--- config.mk ---
export PLATFORM = ihp-sg13g2
export DESIGN_NAME = press_timer_flat
export DESIGN_NICKNAME = d
export VERILOG_FILES = /design/src/rtl/press_timer_if.sv /design/src/rtl/press_timer.sv /design/src/flat_wrapper.sv
export SDC_FILE = /design/constraint.sdc
export NUM_CORES = 1
export LEC_CHECK = 0
export ABC_AREA = 1
export BUFFER_PORTS_ARGS = -buffer_cell sg13g2_buf_2
export CAP_MARGIN = 20
export CELL_PAD_IN_SITES_DETAIL_PLACEMENT = 1
export CELL_PAD_IN_SITES_GLOBAL_PLACEMENT = 1
export CORE_AREA = 18 18 119 122
export DETAILED_ROUTE_END_ITERATION = 8
export DIE_AREA = 0 0 137 140
export PLACE_DENSITY = 0.86
export RECOVER_POWER = 100
export SKIP_CTS_REPAIR_TIMING = 1
export SLEW_MARGIN = 40
export SYNTH_ARGS = -nofsm -noshare
export SYNTH_HDL_FRONTEND = slang
export SYNTH_SLANG_ARGS = --single-unit
--- constraint.sdc ---
create_clock -name clk -period 1.5 [get_ports clk]
set_input_delay 0.15 -clock clk [delete_from_list [all_inputs] [get_ports clk]]
set_output_delay 0.15 -clock clk [all_outputs]
set_load 0.01 [all_outputs]
--- src/rtl/press_timer_if.sv ---
`default_nettype none
// ============================================================================
// Module      : press_timer_if
// Description : Button-side and consumer-side signal bundle of press_timer.
//               The slave modport is the timer itself. The master modport is
//               the board/consumer side that drives the button and freeze.
// Revision    : 1.0 - initial release
// ============================================================================
interface press_timer_if;
    logic       key_in;
    logic       freeze;
    logic       is_pressing;
    logic [3:0] press_time;
    logic       release_pulse;

    modport slave (
        input  key_in,
        input  freeze,
        output is_pressing,
        output press_time,
        output release_pulse
    );

    modport master (
        output key_in,
        output freeze,
        input  is_pressing,
        input  press_time,
        input  release_pulse
    );
endinterface
`default_nettype wire

--- src/rtl/press_timer.sv ---
`default_nettype none
// ============================================================================
// Module      : press_timer
// Description : Synchronises and debounces the raw jump button, then measures
//               how long an accepted press is held. The result is a 4-bit
//               charge level that saturates at 15. Presses that begin while
//               freeze is high are rejected until the key is released.
// Revision    : 1.0 - initial release
// ============================================================================
module press_timer #(
    parameter int DEBOUNCE_CYC = 500000,
    parameter int STEP_CYC     = 10000000
) (
    input  wire logic    clk,
    input  wire logic    rst,      // asynchronous, active-low
    press_timer_if.slave bus
);

    localparam int c_DB_W   = (DEBOUNCE_CYC > 1) ? $clog2(DEBOUNCE_CYC) : 1;
    localparam int c_STEP_W = (STEP_CYC > 1) ? $clog2(STEP_CYC) : 1;

    localparam logic [c_DB_W-1:0]   c_DB_LAST   = c_DB_W'(DEBOUNCE_CYC - 1);
    localparam logic [c_STEP_W-1:0] c_STEP_LAST = c_STEP_W'(STEP_CYC - 1);

    localparam logic [1:0] c_IDLE     = 2'd0;
    localparam logic [1:0] c_CHARGE   = 2'd1;
    localparam logic [1:0] c_WAIT_REL = 2'd2;

    logic                r_key_meta;
    logic                r_key_s;
    logic                r_key_db;
    logic [c_DB_W-1:0]   r_db_cnt;
    logic [1:0]          r_state;
    logic [c_STEP_W-1:0] r_step_cnt;
    logic                r_is_pressing;
    logic                r_release_pulse;
    logic [3:0]          r_press_time;

    // Two-flop synchroniser for the asynchronous button input.
    always_ff @(posedge clk or negedge rst) begin
        if (!rst) begin
            r_key_meta <= 1'b0;
            r_key_s    <= 1'b0;
        end else begin
            r_key_meta <= bus.key_in;
            r_key_s    <= r_key_meta;
        end
    end

    // Debouncer: key_db follows key_s only after DEBOUNCE_CYC consecutive differing samples.
    always_ff @(posedge clk or negedge rst) begin
        if (!rst) begin
            r_db_cnt <= '0;
            r_key_db <= 1'b0;
        end else if (r_key_s == r_key_db) begin
            r_db_cnt <= '0;
        end else if (r_db_cnt == c_DB_LAST) begin
            r_db_cnt <= '0;
            r_key_db <= r_key_s;
        end else begin
            r_db_cnt <= r_db_cnt + c_DB_W'(1);
        end
    end

    // Press FSM: accept, charge and release. The step counter still runs on
    // the release cycle so that the final step is not lost.
    always_ff @(posedge clk or negedge rst) begin
        if (!rst) begin
            r_state         <= c_IDLE;
            r_step_cnt      <= '0;
            r_is_pressing   <= 1'b0;
            r_release_pulse <= 1'b0;
            r_press_time    <= 4'd0;
        end else begin
            r_release_pulse <= 1'b0;
            case (r_state)
                c_IDLE: begin
                    // In IDLE key_db is always low beforehand, so a high level is a rise.
                    if (r_key_db) begin
                        if (bus.freeze) begin
                            r_state <= c_WAIT_REL;
                        end else begin
                            r_state       <= c_CHARGE;
                            r_press_time  <= 4'd1;
                            r_step_cnt    <= '0;
                            r_is_pressing <= 1'b1;
                        end
                    end
                end
                c_CHARGE: begin
                    if (r_step_cnt == c_STEP_LAST) begin
                        r_step_cnt <= '0;
                        if (r_press_time != 4'd15) begin
                            r_press_time <= r_press_time + 4'd1;
                        end
                    end else begin
                        r_step_cnt <= r_step_cnt + c_STEP_W'(1);
                    end
                    if (!r_key_db) begin
                        r_state         <= c_IDLE;
                        r_is_pressing   <= 1'b0;
                        r_release_pulse <= 1'b1;
                    end
                end
                c_WAIT_REL: begin
                    // A rejected press must be fully released before a new one counts.
                    if (!r_key_db) begin
                        r_state <= c_IDLE;
                    end
                end
                default: begin
                    r_state <= c_IDLE;
                end
            endcase
        end
    end

    assign bus.is_pressing   = r_is_pressing;
    assign bus.press_time    = r_press_time;
    assign bus.release_pulse = r_release_pulse;

endmodule
`default_nettype wire

--- src/flat_wrapper.sv ---
// flat-port wrapper written by rule: the top's interface ports become plain ports
module press_timer_flat 
#(
    parameter int DEBOUNCE_CYC = 500000,
    parameter int STEP_CYC     = 10000000
)
  (clk, rst, bus_key_in, bus_freeze, bus_is_pressing, bus_press_time, bus_release_pulse);
  press_timer_if bus_i ();
  input  wire logic clk;
  input  wire logic rst;
  input wire logic [$bits(bus_i.key_in)-1:0] bus_key_in;
  input wire logic [$bits(bus_i.freeze)-1:0] bus_freeze;
  output wire logic [$bits(bus_i.is_pressing)-1:0] bus_is_pressing;
  output wire logic [$bits(bus_i.press_time)-1:0] bus_press_time;
  output wire logic [$bits(bus_i.release_pulse)-1:0] bus_release_pulse;
  assign bus_i.key_in = bus_key_in;
  assign bus_i.freeze = bus_freeze;
  assign bus_is_pressing = bus_i.is_pressing;
  assign bus_press_time = bus_i.press_time;
  assign bus_release_pulse = bus_i.release_pulse;
  press_timer #(.DEBOUNCE_CYC(DEBOUNCE_CYC), .STEP_CYC(STEP_CYC)) u_core (.clk(clk), .rst(rst), .bus(bus_i));
endmodule
==> run summary, run 1 <==
global route overflow = 0
total of max-cap violations = 0
Mapped Cells = 304
number of routed nets with antenna violations = 0
final core utilization = 51.9%
Flop pwr share = 76.8%
cell leakage power = 0.289 uW
register area = 2660 um^2
# clock sinks = 54
final WL = 8.02 mm
Power Internal = 2180 uW
n_diodes = 0
Die Ht = 140 um
input/output buffers = 9
crit start category = flip-flop
ratio of cells with drive above 1 in the final layout = 12.9%
fmax = 632 MHz
CTS tree = done
Syn Area/Cell = 15.5 um^2
Final Power = 2530 uW
clk buf depth = 2
worst-case reg-to-reg path depth = 14
GRT Total Usage = 5.79%
depth of the worst hold-timing path = 3
HP Class = in2reg
min Tclk post-route = 1.58 ns
area of the multi-input gates = 1850 um^2
worst-case clock skew = 0.00486 ns
max-fanout violation count = 0
final hold vios = 0
post-route DRC violation count = 0
Sw Pwr = 352 uW
pwr dens = 477 nW/um^2
first-pass GRT wire length = 12.9 mm
H-tree depth = 3
CP Capture Type = flip-flop
Worst-Skew Late Latency = 0.23 ns
Synth Warn # = 1
I/O Pins = 10
outcome = finished, violations left
Die ar. = 19,200 um^2
Worst Path Arrival = 1.69 ns
hpwl dp = 6.02 mm
sequential element share of the synthesized area = 56.0%
Least-Margin Pin Slew = 0.223 ns
library cells used by synthesis = 25
DRT Metal2 WL = 4.81 mm
Rows = 27
DR WL/cell = 22.0 um
CP Class = reg2reg
initial DRC count = 100
clock power share = 20.4%
largest net degree at the start of global routing = 9
Metal4 wire len = 99 um
failing checks = negative setup slack
Initial DRT Pass Iterations = 4
DR vias/cell = 5.98
Area Growth Syn to Fin = 12.4%
net switching fraction of the power = 13.9%
worst vdd ir = 0.00328 V
Setup WS post-layout = -0.0818 ns
Syn Std Cell Area = 4720 um^2
Placeable Area = 10,200 um^2
total length of routed Metal3 wires = 3.11 mm
Well Taps = 0
crit path max fanout = 5
fin crit share = 105%
antenna violations before repair = 0
clk slew on worst S/H paths = 0.04 ns
post-layout net count = 368
RSZ-0062 raised after global routing = yes
dpl ws = -0.104 ns
Worst Path Required = 1.61 ns
via count = 2,175
CTS Buf Count = 9
Synthesized Nets = 308
Gate power share = 2.8%
fill cell count = 717
post-synthesis sequential element count = 54
# setup viols final = 4
Slew headroom = 91.1%
Initial Utilization = 46.1%
Final Max Slew Viols = 0
number of global-route vias before repair = 2,232
Routability Congestion = 0.453
Die X = 137 um
Root Buffer = buf_4
sequential cells by signal, indices dropped and copies added (netlist names):
name                      count
u_core.r_step_cnt            24
u_core.r_db_cnt              19
u_core.bus.press_time         4
u_core.r_state                2
u_core.bus.is_pressing        1
u_core.bus.release_pulse      1
u_core.r_key_db               1
u_core.r_key_meta             1
u_core.r_key_s                1
power groups by stage:
stage                     logic [uW]  clock network [uW]  registers [uW]
after floorplan                 30.7                   0            1970
after global placement          65.6                   0            1970
after detailed placement        67.5                   0            1970
after CTS                       67.9                 539            1940
after global routing            79.5                 584            1940
final                           70.7                 517            1950
logic make-up after synthesis:
| kind of cell | after synthesis | synth area share [%] |
|---|---|---|
| xor gates and xnor gates | 1 | 0.307 |
| and+or+nand+nor | 154 | 28.5 |
| DFF | 54 | 56.0 |
| AOI/OAI and AO/OA | 43 | 8.68 |
| muxes | 1 | 0.384 |
| buffers and inverters | 51 | 6.07 |
worst max-delay path, stage by stage, from the launching register on:
cell	delay (ns)
dfrbpq_2	0.20
nand3_1	0.13
nor2b_2	0.09
nand2_2	0.06
nor2b_2	0.07
nand2_2	0.08
nor3_2	0.14
nand2_2	0.09
nor2b_2	0.08
nand2_2	0.09
nor4_2	0.15
buf_2	0.14
buf_1	0.07
nor2_1	0.03
nor2_1	0.05
worst paths after layout:
check / startpoint / end / slack (ns)
setup / recovery: u_core.r_db_cnt[0] / u_core.r_db_cnt[15] / -0.08
hold / removal: bus_freeze / u_core.r_state[1] / 0.13
setup reg to reg: u_core.r_db_cnt[0] / u_core.r_db_cnt[15] / -0.08
hold reg to reg: u_core.r_key_meta / u_core.r_key_s / 0.20
max in group asynchronous: rst / u_core.r_step_cnt[13] / 0.72
min in group asynchronous: rst / u_core.r_step_cnt[0] / 0.25
synth_stat cells (all sizes together):
library cell,instances,area share (%)
and2,3,0.58
a21oi,15,2.9
nor2,44,6.8
and3,1,0.27
mux2,1,0.38
nand3,23,4.4
xor2,1,0.31
dfrbpq,54,56
inv,47,5.5
a221oi,2,0.61
a22oi,1,0.23
nor2b,4,1.0
nor4,5,1.4
nand2,39,6.5
nand2b,3,0.58
o21ai,23,4.4
a21o,2,0.54
buf,4,0.61
nor3,27,6.0
nand4,5,1.2
routing by layer:
layer	GRT usage [%]	part of all wire, %
Metal2	16.3	60
Metal3	8.05	39
Metal4	0	1.2
Metal5	0	0
final cells by class:
class                           instances  share of cell area (%)
Clock buffer                            9                    2.46
Clock inverter                          2                   0.205
Inverter                               47                    4.96
Multi-Input combinational cell        199                    34.8
Sequential cell                        54                    50.0
Timing Repair Buffer                   53                    7.55
per-stage QoR:
stage	instance area, um^2	TNS, ns	hold slack, ns	instances
after floorplan	4720	0	0.182	304
after global placement	4960	0	0.185	334
after detailed placement	4960	-0.319	0.185	334
after CTS	5100	-0.366	-0.0101	345
after global routing	5310	-1.02	0.122	364
final	5310	-0.264	0.130	364
placed cells by master (no fill, tap or decap):
master          n
inv_2           1
dfrbpq_2        6
xor2_1          1
a21oi_1        15
nand2_1        31
buf_1          48
nor2_1         39
mux2_1          1
buf_2           4
o21ai_1        23
nand3_1        23
nor2_2          5
nand2b_1        2
nand2_2         8
and3_1          1
dlygate4sd3_1   1
nor3_2          7
nor2b_2         3
inv_4           1
nand2b_2        1
nand4_1         5
and2_1          3
buf_4           9
inv_1          47
a221oi_1        2
a21o_1          2
nor3_1         20
dfrbpq_1       48
nor4_1          3
nor4_2          2
nor2b_1         1
a22oi_1         1
(Power assumes the default switching activity.)
==> run 2: changes to the inputs <==
PLACE_DENSITY = unset   (was 0.86)
PLACE_DENSITY_LB_ADDON = 0.12   (was unset)
==> run 2 against run 1 <==
  * Total power is 1.3% higher
  * Combinational power is 20% higher
  * Worst hold slack hardly changed
  * Count of clock-buffer cells in the layout stayed put
  * Highest routed layer unchanged
  * Critical endpoint is now u_core.r_db_cnt[17]
  * Cell area is 2.6% higher
  * The run still ends with negative setup slack unresolved
==> run summary, run 2 (synthesis results as in run 1) <==
number of global-route vias before repair = 2,270
first-pass GRT wire length = 12.8 mm
CP Class = reg2reg
RSZ-0062 raised after global routing = yes
CTS Buf Count = 9
largest net degree at the start of global routing = 9
final hold vios = 0
outcome = finished, violations left
placed instance count = 338
input/output buffers = 9
DR vias/cell = 5.83
Placeable Area = 10,200 um^2
Die ar. = 19,200 um^2
final core utilization = 53.2%
ratio of cells with drive above 1 in the final layout = 10.1%
min Tclk post-route = 1.59 ns
pwr dens = 471 nW/um^2
Final Non-Filler Cells = 386
# setup viols final = 5
cell leakage power = 0.277 uW
Rows = 27
hpwl dp = 5.97 mm
Root Buffer = buf_4
number of routed nets with antenna violations = 0
Initial DRT Pass Iterations = 4
antenna violations before repair = 0
Die Ht = 140 um
n_diodes = 0
post-place instance area = 5000 um^2
clk buf depth = 2
most frequent cells in the layout = buf_1, dfrbpq_1, inv_1
fmax = 628 MHz
global route overflow = 0
via count = 2,249
max-fanout violation count = 0
hold slack = 0.130 ns
Reg with most FFs = u_core.r_step_cnt
Well Taps = 0
commonest non-fill, non-tap cell in the layout = buf_1
DR WL/cell = 21.8 um
I/O Pins = 10
post-layout net count = 390
clk slew on worst S/H paths = 0.05 ns
fin crit share = 106%
CTS tree = done
Routability Congestion = 0.450
failing checks = negative setup slack
Final Max Slew Viols = 0
Area Growth Syn to Fin = 15.3%
initial DRC count = 118
Die X = 137 um
max reg flops = 24
GRT Total Usage = 5.77%
final non-filler cell area = 5450 um^2
CP Capture Type = flip-flop
HP Class = in2reg
worst-case clock skew = 0.00465 ns
total of max-cap violations = 0
Setup WS post-layout = -0.0924 ns
Worst-Skew Late Latency = 0.24 ns
worst vdd ir = 0.00407 V
H-tree depth = 3
crit start category = flip-flop
Initial Utilization = 46.1%
post-route DRC violation count = 0
crit path max fanout = 4
Slew headroom = 89.9%
Worst Path Required = 1.62 ns
Least-Margin Pin Slew = 0.253 ns
Worst Path Arrival = 1.71 ns
Final Power = 2570 uW
fill cell count = 728
final WL = 8.43 mm
# clock sinks = 54
==> run 2: routing by layer <==
| layer | routed length (um) | GRT usage [%] | share of wire (%) |
|---|---|---|---|
| Metal2 | 4780 | 15.3 | 57 |
| Metal3 | 3520 | 8.74 | 42 |
| Metal4 | 127 | 0 | 1.5 |
| Metal5 | 0 | 0 | 0 |
==> run 2: path summary, 6_finish.rpt <==
| check | startpoint | end | slack, ns | cells past startpoint |
|---|---|---|---|---|
| max in group asynchronous | rst | u_core.r_key_s | 0.75 | 3 |
| max | u_core.r_db_cnt[1] | u_core.r_db_cnt[17] | -0.09 | 13 |
| max reg2reg | u_core.r_db_cnt[1] | u_core.r_db_cnt[17] | -0.09 | 13 |
| min | bus_freeze | u_core.r_state[1] | 0.13 | 3 |
| min reg2reg | u_core.r_key_meta | u_core.r_key_s | 0.20 | 0 |
| min in group asynchronous | rst | u_core.r_db_cnt[7] | 0.23 | 1 |
==> run 2: area by class of cell <==
| class | count | area, um^2 | area share [%] |
|---|---|---|---|
| Inverter | 47 | 261 | 4.80 |
| Multi-Input combinational cell | 199 | 1830 | 33.6 |
| Clock buffer | 9 | 131 | 2.40 |
| Timing Repair Buffer | 75 | 559 | 10.3 |
| Sequential cell | 54 | 2650 | 48.7 |
| Clock inverter | 2 | 10.9 | 0.200 |
==> run 2: report_power, final <==
group          internal (uW)  total (uW)  switching (uW)
logic                   32.0        84.7            52.7
registers               1930        1940            13.5
clock network            226         537             312
total                   2190        2570             378
==> run 2: per-stage QoR <==
| stage | setup TNS [ns] | worst slack (ns) |
|---|---|---|
| 2_1_floorplan | 0 | 0.140 |
| 3_3_place_gp | 0 | 0.0532 |
| 3_5_place_dp | -0.253 | -0.0768 |
| 4_1_cts | -0.297 | -0.0900 |
| 5_1_grt | -1.63 | -0.225 |
| 6_report | -0.393 | -0.0924 |
==> run 2: worst max-delay path, cell delays in order (launching register included) <==
cell and delay [ns]:
dfrbpq_2 0.21, nand3_1 0.13, nor2b_2 0.11, nand2_2 0.09, nor2b_2 0.07, nand2_2 0.08, nor3_2 0.13, nand2_2 0.08
nor2b_2 0.07, nand2_2 0.09, nor4_2 0.16, buf_2 0.15, a21oi_2 0.07, nor2_2 0.06
==> run 3: changes to the inputs <==
ABC_AREA = 0   (was 1)
CORE_AREA = 18 18 121 124   (was 18 18 119 122)
DIE_AREA = 0 0 139 142   (was 0 0 137 140)
PLACE_DENSITY_LB_ADDON = 0.1   (was 0.12)
==> run 3 against run 2 <==
  * The run now ends clean
  * Register-to-register slack gained 0.18 ns
  * Count of clock-buffer cells in the layout did not move
  * Sequential power about the same
  * Non-clock buffer count decreased by 37
  * Synthesized area up 7.2%
  * Clock skew grew 0.0026 ns
  * Wire length grew 3.2%
  * Total power hardly changed
  * Flip-flop and latch count unchanged
  * Clock power barely moved
  * Fmax is 12% higher
==> run summary, run 3 <==
Worst-Skew Late Latency = 0.24 ns
min Tclk post-route = 1.42 ns
post-route DRC violation count = 0
highest routed layer = Metal4
CP Class = reg2reg
worst-case reg-to-reg path depth = 5
clock power share = 20.9%
max reg flops = 24
TNS Setup = 0 ns
worst vdd ir = 0.00263 V
Syn Area/Cell = 16.5 um^2
total of max-cap violations = 0
CTS Buf Count = 9
Placeable Area = 10,500 um^2
max-fanout violation count = 0
post-synth top area share = 52.3%
CP Cell Sequence = nand4_1, nor3_2, nand3_1, nand2_2, mux2_1
Reg with most FFs = u_core.r_step_cnt
Initial Utilization = 48.3%
crit path max fanout = 8
antenna violations before repair = 0
sequential element share of the synthesized area = 52.3%
# setup viols final = 0
count leader, synth = dfrbpq_1
Worst Path Arrival = 1.54 ns
hold slack = 0.0935 ns
library cells used by synthesis = 32
Synth Warn # = 1
Synthesized Nets = 310
initial DRC count = 133
commonest non-fill, non-tap cell in the layout = dfrbpq_1
depth of the worst hold-timing path = 2
# clock sinks = 54
number of routed nets with antenna violations = 0
n_diodes = 0
Routability Congestion = 0.451
Final Max Slew Viols = 0
dpl ws = 0.125 ns
DRT Metal2 WL = 4.97 mm
input/output buffers = 9
fmax = 706 MHz
worst-case clock skew = 0.00721 ns
slowest library cell on the worst path = nand4_1
ranking of synthesized cells by area = dfrbpq_1, nor2_1, xnor2_1
cell leakage power = 0.302 uW
H-tree depth = 3
CP Capture Type = flip-flop
Gate power share = 2.6%
final core utilization = 51.8%
post-synthesis sequential element count = 54
Die Ht = 142 um
Setup WS post-layout = 0.0831 ns
Slew headroom = 85.6%
crit start category = flip-flop
post-layout net count = 350
total length of routed Metal3 wires = 3.58 mm
hpwl dp = 6.54 mm
Metal4 wire len = 154 um
pwr dens = 472 nW/um^2
Rows = 27
fill cell count = 710
first-pass GRT wire length = 14.5 mm
Flop pwr share = 76.5%
Power Internal = 2190 uW
number of global-route vias before repair = 2,347
Synth top cells by count = dfrbpq_1, nor2_1, nand3_1
CP peak stage delay = 0.29 ns
clk slew on worst S/H paths = 0.05 ns
outcome = completed
largest net degree at the start of global routing = 9
Area Growth Syn to Fin = 7.31%
largest area contributor in the netlist = dfrbpq_1
Worst Path Required = 1.62 ns
Initial DRT Pass Iterations = 4
Root Buffer = buf_4
CTS tree = done
via count = 2,292
Mapped Cells = 306
I/O Pins = 10
net switching fraction of the power = 14.6%
ratio of cells with drive above 1 in the final layout = 6.07%
Die ar. = 19,700 um^2
Least-Margin Pin Slew = 0.362 ns
GRT Total Usage = 6.46%
DR WL/cell = 25.2 um
DR vias/cell = 6.62
Sw Pwr = 375 uW
Well Taps = 0
final WL = 8.70 mm
Syn Std Cell Area = 5060 um^2
Top FF cell, synth = dfrbpq_1
clk buf depth = 2
fin crit share = 94.5%
global route overflow = 0
HP Class = in2reg
Die X = 139 um
most frequent cells in the layout = dfrbpq_1, nor2_1, buf_1
final hold vios = 0
==> run 3: cell types whose count changed after synthesis, moves of 4 or more <==
cell	before	now
inv_1	46	19
xnor2_1	0	19
nor3_1	22	7
nor4_1	4	16
nand2_1	33	24
xor2_1	1	7
nand2_2	6	1
nand4_1	5	10
nor2_1	44	39
or2_1	0	4
==> run 3: power groups by stage <==
| stage | clock (uW) | combinational (uW) | sequential (uW) |
|---|---|---|---|
| 3_5_place_dp | 0 | 66.7 | 1990 |
| 5_1_grt | 604 | 75.2 | 1960 |
| 6_report | 536 | 65.7 | 1960 |
| 2_1_floorplan | 0 | 27.7 | 1980 |
| 4_1_cts | 551 | 66.9 | 1960 |
| 3_3_place_gp | 0 | 64.9 | 1990 |
==> run 3: worst paths after layout <==
kind / startpoint / end / slack [ns]
max in group asynchronous: rst / u_core.r_step_cnt[6] / 0.75
worst min-delay path: bus_freeze / u_core.r_state[0] / 0.09
min in group asynchronous: rst / u_core.r_db_cnt[0] / 0.25
worst min register to register: u_core.r_key_meta / u_core.r_key_s / 0.21
worst max-delay path: u_core.r_step_cnt[4] / u_core.bus.press_time[0] / 0.08
worst max register to register: u_core.r_step_cnt[4] / u_core.bus.press_time[0] / 0.08
==> run 3: cell type report <==
type                            instances  area, um^2  share of cell area (%)
Sequential cell                        54        2650                    48.7
Multi-Input combinational cell        224        2240                    41.3
Timing Repair Buffer                   38         299                    5.51
Clock buffer                            9         131                    2.40
Inverter                               19         103                    1.90
Clock inverter                          2        10.9                   0.200
==> run 3: critical path, delay by kind of cell (launching register included) <==
family	cells	cell delay [ns]
flip-flops	1	0.25
multiplexers	1	0.18
AND/OR/NAND/NOR	4	0.86
==> run 3: through the flow <==
stage | instance area, um^2 | std cells | total power [uW]
after floorplan | 5060 | 306 | 2010
after global placement | 5270 | 333 | 2050
after detailed placement | 5270 | 333 | 2060
after CTS | 5410 | 344 | 2580
after global routing | 5430 | 346 | 2640
final | 5430 | 346 | 2560
==> run 3: logic make-up after synthesis <==
family	share of synthesized area, %
AO/OA/AOI/OAI	8.42
XOR/XNOR	7.46
buffers and inverters	3.66
flip-flops	52.3
multiplexers	0.358
AND/OR/NAND/NOR	27.9
==> run 3: metal layers <==
metal	vias up	global-route usage, %
Metal1	1195	-
Metal2	1070	17.9
Metal3	27	9.20
Metal4	0	0
Metal5	-	0
